### src/rtl/bus_arbiter_pkg.sv
// Shared definitions for the bus arbiter: FSM encodings and counter widths.
package bus_arbiter_pkg;

    localparam int HOLD_W = 8;
    localparam int TURN_W = 4;

    typedef enum logic [1:0] {
        BUS_ARB_IDLE  = 2'd0,
        BUS_ARB_GRANT = 2'd1,
        BUS_ARB_TURN  = 2'd2
    } arb_state_e;

endpackage

### src/rtl/rr_pick.sv
// Combinational round-robin picker: first set request after `last`, wrapping.
module rr_pick #(
    parameter int COUNT = 4,
    localparam int IW   = $clog2(COUNT)
) (
    input  logic [COUNT-1:0] req,
    input  logic [IW-1:0]    last,
    output logic [COUNT-1:0] onehot,
    output logic [IW-1:0]    idx,
    output logic             any
);

    logic [IW-1:0] pos;

    always_comb begin
        onehot = '0;
        idx    = '0;
        any    = 1'b0;
        pos    = '0;
        for (int k = 1; k <= COUNT; k++) begin
            pos = IW'((int'(last) + k) % COUNT);
            if (!any && req[pos]) begin
                any = 1'b1;
                idx = pos;
            end
        end
        if (any)
            onehot[idx] = 1'b1;
    end

endmodule

### src/rtl/bus_arbiter.sv
// Round-robin bus arbiter with a dead turnaround window between owners
// and optional hold-time preemption.
module bus_arbiter
    import bus_arbiter_pkg::*;
#(
    parameter int COUNT       = 4,
    parameter int TURN_CYCLES = 1,
    parameter int MAX_HOLD    = 0
) (
    input  logic                     clk_25mhz,
    input  logic                     rst,
    input  logic [COUNT-1:0]         req,
    input  logic                     lock,
    output logic [COUNT-1:0]         grant,
    output logic [$clog2(COUNT)-1:0] grant_idx,
    output logic                     busy
);

    localparam int IW = $clog2(COUNT);

    arb_state_e        state_q, state_d;
    logic [COUNT-1:0]  grant_d;
    logic [IW-1:0]     idx_d;
    logic              busy_d;
    logic [HOLD_W-1:0] hold_q, hold_d;
    logic [TURN_W-1:0] turn_q, turn_d;
    logic [IW-1:0]     last_q, last_d;

    logic [COUNT-1:0]  pick_onehot;
    logic [IW-1:0]     pick_idx;
    logic              pick_any;
    logic [COUNT-1:0]  others;
    logic              preempt;
    logic              start;

    rr_pick #(.COUNT(COUNT)) u_pick (
        .req    (req),
        .last   (last_q),
        .onehot (pick_onehot),
        .idx    (pick_idx),
        .any    (pick_any)
    );

    // Preemption needs a competing request; a sole requester keeps the bus.
    assign others  = req & ~grant;
    assign preempt = (MAX_HOLD != 0) && (hold_q >= HOLD_W'(MAX_HOLD))
                     && (others != '0) && !lock;

    always_comb begin
        state_d = state_q;
        grant_d = grant;
        idx_d   = grant_idx;
        busy_d  = busy;
        hold_d  = hold_q;
        turn_d  = turn_q;
        last_d  = last_q;
        start   = 1'b0;

        case (state_q)
            BUS_ARB_IDLE: begin
                start = pick_any;
            end
            BUS_ARB_GRANT: begin
                if (!req[grant_idx] || preempt) begin
                    state_d = BUS_ARB_TURN;
                    grant_d = '0;
                    busy_d  = 1'b0;
                    hold_d  = '0;
                    turn_d  = TURN_W'(1);
                end else if (hold_q != '1) begin
                    hold_d = hold_q + 1'b1;
                end
            end
            BUS_ARB_TURN: begin
                if (turn_q >= TURN_W'(TURN_CYCLES)) begin
                    state_d = BUS_ARB_IDLE;
                    turn_d  = '0;
                    start   = pick_any;
                end else begin
                    turn_d = turn_q + 1'b1;
                end
            end
            default: state_d = BUS_ARB_IDLE;
        endcase

        if (start) begin
            state_d = BUS_ARB_GRANT;
            grant_d = pick_onehot;
            idx_d   = pick_idx;
            busy_d  = 1'b1;
            hold_d  = HOLD_W'(1);
            last_d  = pick_idx;
        end
    end

    always_ff @(posedge clk_25mhz) begin
        if (rst) begin
            state_q   <= BUS_ARB_IDLE;
            grant     <= '0;
            grant_idx <= '0;
            busy      <= 1'b0;
            hold_q    <= '0;
            turn_q    <= '0;
            last_q    <= IW'(COUNT - 1);
        end else begin
            state_q   <= state_d;
            grant     <= grant_d;
            grant_idx <= idx_d;
            busy      <= busy_d;
            hold_q    <= hold_d;
            turn_q    <= turn_d;
            last_q    <= last_d;
        end
    end

    a_grant_onehot0: assert property (@(posedge clk_25mhz) $onehot0(grant));

endmodule

### config.mk
export PLATFORM = ihp-sg13g2
export DESIGN_NAME = bus_arbiter
export DESIGN_NICKNAME = d
export VERILOG_FILES = /design/src/rtl/bus_arbiter_pkg.sv /design/src/rtl/rr_pick.sv /design/src/rtl/bus_arbiter.sv
export SDC_FILE = /design/constraint.sdc
export NUM_CORES = 1
export LEC_CHECK = 0
export BUFFER_PORTS_ARGS = -buffer_cell sg13g2_buf_2
export CAP_MARGIN = 20
export CORE_AREA = 18 18 81 84
export CTS_CLUSTER_DIAMETER = 150
export DETAILED_ROUTE_END_ITERATION = 16
export DIE_AREA = 0 0 99 102
export PLACE_DENSITY = 0.51
export SKIP_LAST_GASP = 1
export SYNTH_ARGS = -nofsm -noshare
export SYNTH_HDL_FRONTEND = slang
export SYNTH_SLANG_ARGS = --single-unit
### constraint.sdc
create_clock -name clk_25mhz -period 1.47 [get_ports clk_25mhz]
set_clock_uncertainty 0.15 [all_clocks]
set_input_delay 0.147 -clock clk_25mhz [delete_from_list [all_inputs] [get_ports clk_25mhz]]
set_output_delay 0.147 -clock clk_25mhz [all_outputs]
set_load 0.01 [all_outputs]
==> results of run 1 <==
cells in the final DEF, fill, tap and decap left out:
cell,n
a21o_1,3
a21oi_1,9
a221oi_1,1
a22oi_1,2
and2_1,2
buf_1,1
buf_2,15
dfrbpq_1,12
inv_1,4
mux2_1,1
mux4_1,1
nand2_1,6
nand2b_1,2
nand2b_2,1
nand3_1,2
nand4_1,4
nor2_1,4
nor2b_1,2
nor2b_2,2
nor3_1,1
nor4_1,1
nor4_2,1
o21ai_1,8
or2_1,1
or3_1,1
tiehi,12
through the flow:
stage               power (W)  area (µm²)  worst slack [ps]
global placement     0.000707        1390               272
floorplan            0.000661        1300               448
CTS                  0.000810        1420               280
global route         0.000848        1420               139
finish               0.000801        1420               269
detailed placement   0.000708        1390               292
flip-flops by register name, summed over array words and instances (netlist names):
| signal | flops |
|---|---|
| state_q | 2 |
| busy | 1 |
| grant_idx | 2 |
| last_q | 2 |
| turn_q | 1 |
| grant | 4 |
power by group through the flow:
| stage | registers, W | logic (W) | clock network (W) |
|---|---|---|---|
| 2_1_floorplan | 0.000538 | 0.000123 | 0 |
| 3_3_place_gp | 0.000538 | 0.000169 | 0 |
| 3_5_place_dp | 0.000540 | 0.000169 | 0 |
| 4_1_cts | 0.000531 | 0.000169 | 0.000110 |
| 5_1_grt | 0.000534 | 0.000190 | 0.000124 |
| 6_report | 0.000530 | 0.000167 | 0.000104 |
logic make-up after synthesis:
| group | after synthesis | synth area share |
|---|---|---|
| flops | 12 | 0.483 |
| mux | 2 | 0.0462 |
| simple gates | 30 | 0.240 |
| buf+inv | 5 | 0.0373 |
| other cells | 1 | 0.00596 |
| compound gates | 23 | 0.188 |
how the worst max path moves through the flow:
stage	from	endpoint	slack [ps]	cells past startpoint
floorplan	last_q[1]$_SDFFE_PP1P_	last_q[0]$_SDFFE_PP1P_	450	4
global placement	req[0]	last_q[0]$_SDFFE_PP1P_	270	5
detailed placement	req[3]	grant[3]$_SDFFE_PP0P_	290	5
CTS	last_q[1]$_SDFFE_PP1P_	grant_idx[0]$_SDFFE_PP0P_	280	4
global route	last_q[1]$_SDFFE_PP1P_	grant_idx[0]$_SDFFE_PP0P_	140	4
finish	last_q[1]$_SDFFE_PP1P_	grant_idx[0]$_SDFFE_PP0P_	270	4
worst min-delay path, stage by stage:
cell and delay, ps:
buf_2 60, nor4_1 70, a22oi_1 80
routing by layer:
layer | vias to the layer above | global-route usage | part of all wire
Metal4 | 0 | 0 | 0.0058
Metal2 | 229 | 0.0780 | 0.57
Metal5 | - | 0 | 0
Metal3 | 2 | 0.0472 | 0.43
Metal1 | 315 | - | -
final cells by class:
cell class | instances | area share
clock buffers | 3 | 0.0192
tie cells | 12 | 0.0615
flip-flops and latches | 12 | 0.415
inverters | 4 | 0.0154
multi-input cells | 55 | 0.407
repair buffers | 13 | 0.0819
==> impl_metrics.tcl, run 1 <==
set metrics [dict create \
    status "completed" \
    hpwl_um 1650 \
    reg2reg_setup_slack_ps 270 \
    synth_cell_type_count 25 \
    rsz0062_at_grt "false" \
    path_clk_slew_ps 70 \
    grt_pass1_vias 540 \
    max_freq_mhz 832 \
    hold_path_end "last_q[0]$_SDFFE_PP1P_" \
    crit_chain "nand2_1 -> a21o_1 -> a221oi_1 -> a21oi_1" \
    combPwrFrac 0.208 \
    initial_core_util 0.304 \
    hold_viol 0 \
    yosys-top-cells-count "12 x dfrbpq_1, 9 x a21oi_1, 8 x o21ai_1" \
    fin_nets 108 \
    drt-total-wl_um 2060 \
    routed-wl-metal4_um 12 \
    clock_power_share 0.129 \
    area_growth_pct 16.4 \
    ys_ff_latch 12 \
    clk_latency_ps 160 \
    grt_max_degree 9 \
    cts_tree "done" \
    internal_power_w 0.000621 \
    drtIter0Drc 85 \
    clkSinkCount 12 \
    synth_most_common_cell "dfrbpq_1" \
    n_tap_cell 0 \
    yosys.area.top_type "dfrbpq_1" \
    post-route-drc-count 0 \
    regToRegStartpoint "last_q[1]$_SDFFE_PP1P_" \
    holdCritPathClass "input pin to flop" \
    grt_pass1_wl_um 3260 \
    setup_viol 0 \
    slew_viol_final 0 \
    synth_top_area_share 0.483 \
    end_kind "flop" \
    worstMarginPinSlew_ps 323 \
    seq_area_frac_synth 0.483 \
    fin_crit_sh 0.817 \
    hold_buffers 0 \
    drive_gt1_frac 0.192 \
    p_leak_nw 163 \
    synth_area_leaders "dfrbpq_1 48%, a21oi_1 6.7%, o21ai_1 6.0%" \
    rr_endpoint "grant_idx[0]$_SDFFE_PP0P_" \
    antenna_found_initial 0 \
    n_antenna_cell 0 \
    switching_share 0.224 \
    post-route-util 0.353 \
    cap_viol_max_count 0 \
    via_per_inst 5.52 \
    postCtsResizedCells 0 \
    crit_arrival_ps 1090 \
    synth_ff_type "dfrbpq_1" \
    setup_tns_ps 0 \
    fp.coreArea_mm2 0.00401 \
    routabilityCongestion 0.453 \
    cp_max_fo 7 \
    die_area_mm2 0.0101 \
    dp.cells 96 \
    dr.pass1.iters 4 \
    cts_max_level 1 \
    metal3_length_um 879 \
    grt.overflow.total 0 \
    numCtsBuffers 3 \
    power_frac_seq 0.662 \
    power_switching_w 0.000180 \
    critPathLaunchType "flop" \
    cp_top_family "compound AO/OA/AOI/OAI gates" \
    vdd_drop_max_mv 2.13 \
    path_class "flop to flop" \
    portBuffers 12 \
    netlist_instances 73 \
    synth_warnings 1 \
    p_per_area_mw_per_mm2 565 \
    cp_slowest_cell "a221oi_1" \
    clockBufferDepth 2 \
    grt_use_total 0.0306 \
    chipWidth_um 99 \
    post-cts-setup-buffers 0 \
    fill_cells 278 \
    multi_input_area_um2 577 \
    netlist_area_mm2 0.00122 \
    min_period_ps 1200 \
    min_path_cells 3 \
    pin_count 14 \
    cpPeakStageDelay_ps 280 \
    max_slew_margin 0.871 \
    routedWlPerCell_um 20.8 \
    dieHeight_um 102 \
    cp_num_buf_inv 0 \
    seq_area_um2 588 \
    fp-row-count 17 \
    drv_fanout 0 \
    drt-metal2-wl_um 1170 \
    vias 546 \
    postRouteAntennaNets 0 \
    fin_hold_ws_ps 106 \
    ff2ff_path_depth 4 \
    syn_area_per_cell_um2 16.7 \
    root_buffer "buf_2" \
    required_ps 1360 \
    worstHoldStart "rst" \
    stdcell_count 99 \
]
Power figures use the tool's default switching activity.
==> inputs of run 2 (changes only) <==
--- a/config.mk
+++ b/config.mk
@@ -11,7 +11,7 @@
 export CTS_CLUSTER_DIAMETER = 150
 export DETAILED_ROUTE_END_ITERATION = 16
 export DIE_AREA = 0 0 99 102
-export PLACE_DENSITY = 0.51
+export PLACE_DENSITY = 0.52
 export SKIP_LAST_GASP = 1
 export SYNTH_ARGS = -nofsm -noshare
 export SYNTH_HDL_FRONTEND = slang
==> constraint.sdc (replaced) <==
create_clock -name clk_25mhz -period 1 [get_ports clk_25mhz]
set_clock_uncertainty 0.15 [all_clocks]
set_input_delay 0.1 -clock clk_25mhz [delete_from_list [all_inputs] [get_ports clk_25mhz]]
set_output_delay 0.1 -clock clk_25mhz [all_outputs]
set_load 0.01 [all_outputs]
==> run 2 against run 1 <==
  * Setup slack worse by 300 ps
  * The flow now finishes with violations (setup timing)
  * Clock power is 59% higher
  * Core utilization is 5.4 points higher
  * Combinational power is 95% higher
  * Fmax is 17% higher
  * Non-clock buffer count is 19 higher
  * Cell count is 20% higher
  * Critical endpoint is now state_q[1]$_SDFFE_PP0P_
==> impl_metrics.tcl, run 2 (synthesis gave the netlist of run 1 again) <==
set metrics [dict create \
    status "finished, violations left" \
    violations "setup timing" \
    top_register "grant" \
    crit_arrival_ps 920 \
    clockBufferDepth 2 \
    final_common_cell "buf_2" \
    cts_tree "done" \
    p_per_area_mw_per_mm2 779 \
    hold_viol 0 \
    post-cts-setup-buffers 0 \
    area_growth_pct 34.1 \
    portBuffers 12 \
    ff2ff_path_depth 4 \
    cts_max_level 1 \
    grt_max_degree 9 \
    die_area_mm2 0.0101 \
    grt.overflow.total 0 \
    path_clk_slew_ps 70 \
    fin_nets 127 \
    vdd_drop_max_mv 5.18 \
    post-route-util 0.407 \
    setup_viol 8 \
    path_class "flop to flop" \
    metal3_length_um 964 \
    cap_viol_max_count 0 \
    vias 638 \
    initial_core_util 0.304 \
    hold_buffers 0 \
    grt_pass1_vias 606 \
    p_leak_nw 153 \
    grt_pass1_wl_um 3380 \
    drtIter0Drc 63 \
    dieHeight_um 102 \
    fp.coreArea_mm2 0.00401 \
    root_buffer "buf_2" \
    post-route-drc-count 0 \
    largest_register_ffs 4 \
    dr.pass1.iters 4 \
    crit_chain "mux4_1 -> nand2b_2 -> and2_1 -> nor2_1" \
    numCtsBuffers 3 \
    routedWlPerCell_um 18.3 \
    max_slew_margin 0.912 \
    drt-total-wl_um 2180 \
    routed-wl-metal4_um 35 \
    drive_gt1_frac 0.294 \
    clk_latency_ps 170 \
    n_antenna_cell 0 \
    grt_use_total 0.0307 \
    postRouteAntennaNets 0 \
    drv_fanout 0 \
    fin_crit_sh 1.03 \
    critPathLaunchType "flop" \
    via_per_inst 5.36 \
    min_period_ps 1030 \
    pin_count 14 \
    chipWidth_um 99 \
    setup_ws_ps -29.8 \
    routabilityCongestion 0.452 \
    clkSinkCount 12 \
    cp_slowest_cell "mux4_1" \
    cp_max_fo 6 \
    total_power_w 0.00127 \
    max_freq_mhz 971 \
    antenna_found_initial 0 \
    worstMarginPinSlew_ps 221 \
    hpwl_um 1820 \
    drt-metal2-wl_um 1180 \
    rsz0062_at_grt "true" \
    fp-row-count 17 \
    layout_common_cells "19 x buf_2, 16 x buf_1, 12 x tiehi" \
    n_tap_cell 0 \
    min_path_cells 4 \
    end_kind "flop" \
    holdCritPathClass "input pin to flop" \
    slew_viol_final 0 \
    required_ps 890 \
    cpPeakStageDelay_ps 230 \
]
[run 2: cell count changes in the layout (fill, tap and decap cells not counted), sizes merged]
| cell | change |
|---|---|
| buf | +20 |
[run 2: repair_timing]
action,CTS,global route
pin swaps,6,8
hold endpoints to repair,0,0
gates resized for setup,1,10
endpoints found under the setup margin,10,11
[run 2: cell type report]
| class | count | area (µm²) |
|---|---|---|
| Sequential cell | 12 | 595 |
| Clock buffer | 4 | 34.5 |
| Fill cell | 265 | 2380 |
| Inverter | 4 | 21.8 |
| Multi-Input combinational cell | 55 | 617 |
| Tie cell | 12 | 87.1 |
| Timing Repair Buffer | 32 | 278 |
[run 2: path summary, 6_finish.rpt]
check                                               start                 endpoint  slack (ps)
worst max-delay path            grant_idx[0]$_SDFFE_PP0P_  state_q[1]$_SDFFE_PP0P_         -30
worst min-delay path                                  rst    grant[3]$_SDFFE_PP0P_          50
worst max register to register  grant_idx[0]$_SDFFE_PP0P_  state_q[1]$_SDFFE_PP0P_         -30
worst min register to register      grant[1]$_SDFFE_PP0P_    grant[1]$_SDFFE_PP0P_         150
[run 2: critical path, delay by kind of cell (launching register included)]
kind / cells / cell delay [ps]
simple gates: 3 / 320
mux: 1 / 230
flops: 1 / 210
[run 2: report_power, final]
part           switching (W)  internal (W)  total, W
Combinational       0.000160      0.000166  0.000325
Clock              0.0000934     0.0000711  0.000165
Sequential         0.0000368      0.000746  0.000782
Total               0.000290      0.000982   0.00127
[run 2: through the flow]
step	hold WS [ps]	area [µm²]	TNS, ps	setup WS, ps	cells
after floorplan	2.72	1300	0	13.5	84
after global placement	134	1550	-601	-80.5	116
after detailed placement	138	1550	-693	-95.9	116
after CTS	39.5	1590	-141	-42.7	120
after global routing	47.2	1630	-589	-83.8	119
final	52.8	1630	-157	-29.8	119
[run 2: layer usage]
layer   up-vias  GRT usage  part of all wire
Metal4        0          0             0.016
Metal1      353          -                 -
Metal5        -          0                 0
Metal3        6     0.0524              0.44
Metal2      279     0.0719              0.54
==> inputs of run 3 (changes only) <==
--- a/config.mk
+++ b/config.mk
@@ -12,6 +12,7 @@
 export DETAILED_ROUTE_END_ITERATION = 16
 export DIE_AREA = 0 0 99 102
 export PLACE_DENSITY = 0.52
+export SETUP_SLACK_MARGIN = 0.15
 export SKIP_LAST_GASP = 1
 export SYNTH_ARGS = -nofsm -noshare
 export SYNTH_HDL_FRONTEND = slang
==> run 3 against run 2 <==
  * The run still ends with setup timing unresolved
  * Combinational power hardly changed
  * Cell area is 0.22% higher
  * Power is 0.90% lower
  * Core utilization is 0.090 points higher
  * Sequential power hardly changed
  * Register-to-register slack worse by 20 ps
  * Highest routed layer unchanged
  * Count of clock-buffer cells in the layout is 1 lower
  * Critical path depth is 1 higher
==> impl_metrics.tcl, run 3 (synthesis gave the netlist of run 1 again) <==
set metrics [dict create \
    setup_viol 9 \
    drtIter0Drc 21 \
    antenna_found_initial 0 \
    n_tap_cell 0 \
    drt-total-wl_um 2370 \
    max_freq_mhz 956 \
    grt_pass1_vias 682 \
    dr.pass1.iters 4 \
    cp_slowest_cell "dfrbpq_2" \
    violations "setup timing" \
    crit_chain "mux2_1 -> buf_1 -> a22oi_1 -> o21ai_1 -> o21ai_1" \
    worstSetupStartpoint "last_q[1]$_SDFFE_PP1P_" \
    critPathLaunchType "flop" \
    final_common_cell "buf_1" \
    cp_max_fo 3 \
    cts_max_level 1 \
    postRouteAntennaNets 0 \
    cap_viol_max_count 0 \
    clkSinkCount 12 \
    dpl_cell_area_mm2 0.00157 \
    fin_area_mm2 0.00164 \
    largest_register_ffs 4 \
    die_area_mm2 0.0101 \
    grt_max_degree 8 \
    drive_gt1_frac 0.260 \
    n_antenna_cell 0 \
    numCtsBuffers 3 \
    max_slew_margin 0.934 \
    clockBufferDepth 2 \
    top_register "grant" \
    root_buffer "buf_2" \
    regToRegStartpoint "last_q[1]$_SDFFE_PP1P_" \
    dieHeight_um 102 \
    routedWlPerCell_um 19.2 \
    worstHoldStart "rst" \
    path_clk_slew_ps 70 \
    slew_viol_final 0 \
    routabilityCongestion 0.453 \
    cts_tree "done" \
    vdd_drop_max_mv 4.13 \
    grt.overflow.total 0 \
    grt_pass1_wl_um 4070 \
    clk_latency_ps 170 \
    fin_crit_sh 1.05 \
    area_growth_pct 34.4 \
    initial_core_util 0.304 \
    p_leak_nw 153 \
    post-route-drc-count 0 \
    setup_ws_ps -46.1 \
    end_kind "flop" \
    drv_fanout 0 \
    holdCritPathClass "input pin to flop" \
    hpwl_um 1920 \
    cpPeakStageDelay_ps 220 \
    grt_use_total 0.0371 \
    layout_common_cells "21 x buf_1, 19 x buf_2, 12 x tiehi" \
    status "finished, violations left" \
    p_per_area_mw_per_mm2 770 \
    chipWidth_um 99 \
    fin_nets 132 \
    min_period_ps 1050 \
    cp_num_buf_inv 1 \
    rsz0062_at_grt "true" \
    path_class "flop to flop" \
    cp_top_family "compound AO/OA/AOI/OAI gates" \
    path_common_cell "o21ai_1" \
    fp-row-count 17 \
    worstMarginPinSlew_ps 166 \
    pin_count 14 \
    setup_tns_ps -310 \
    required_ps 880 \
    portBuffers 12 \
    total_power_w 0.00126 \
    crit_arrival_ps 930 \
    fp.coreArea_mm2 0.00401 \
    hold_viol 0 \
    via_per_inst 5.28 \
    vias 649 \
]
run 3: final timing paths:
path | slack (ps) | cells after the start | end
setup reg to reg | -50 | 5 | grant[2]$_SDFFE_PP0P_
setup / recovery | -50 | 5 | grant[2]$_SDFFE_PP0P_
hold / removal | 50 | 4 | grant_idx[0]$_SDFFE_PP0P_
hold reg to reg | 160 | 2 | grant[3]$_SDFFE_PP0P_
run 3: metal layers:
metal / wire (µm) / track usage
Metal4: 24 / 0
Metal2: 1310 / 0.0912
Metal5: 0 / 0
Metal3: 1030 / 0.0602
run 3: timing repair:
| action | in CTS | in global routing |
|---|---|---|
| hold buffers | 0 | 0 |
| pin swaps | 5 | 5 |
| gates cloned | 0 | 0 |
| gates resized for setup | 0 | 4 |
| endpoints found under the setup margin | 12 | 13 |
| setup buffers | 2 | 1 |
run 3: power breakdown:
group          internal [W]  total [W]  switching (W)
Combinational      0.000162   0.000324       0.000162
Clock             0.0000602   0.000158      0.0000975
Sequential         0.000743   0.000779      0.0000359
run 3: cell type report:
type                            instances  area, µm²
Fill cell                             263       2370
Multi-Input combinational cell         55        610
Sequential cell                        12        593
Timing Repair Buffer                   37        298
Tie cell                               12       87.1
Clock buffer                            3       27.2
Inverter                                4       21.8
run 3: worst register-to-register path: cells and delay by family (launching register included):
kind	cells	stage delay [ps]
multiplexers	1	170
flip-flops	1	220
buffers and inverters	1	70
AO/OA/AOI/OAI	3	300
run 3: metrics by stage:
stage | utilization | std cells | setup WS (ps) | hold slack (ps)
2_1_floorplan | - | 84 | 20.3 | 2.72
3_3_place_gp | 0.392 | 117 | -53.7 | 138
3_5_place_dp | 0.392 | 117 | -70.3 | 145
4_1_cts | 0.403 | 122 | -48.1 | 47.8
5_1_grt | 0.408 | 123 | -133 | 75.4
6_report | 0.408 | 123 | -46.1 | 53.6
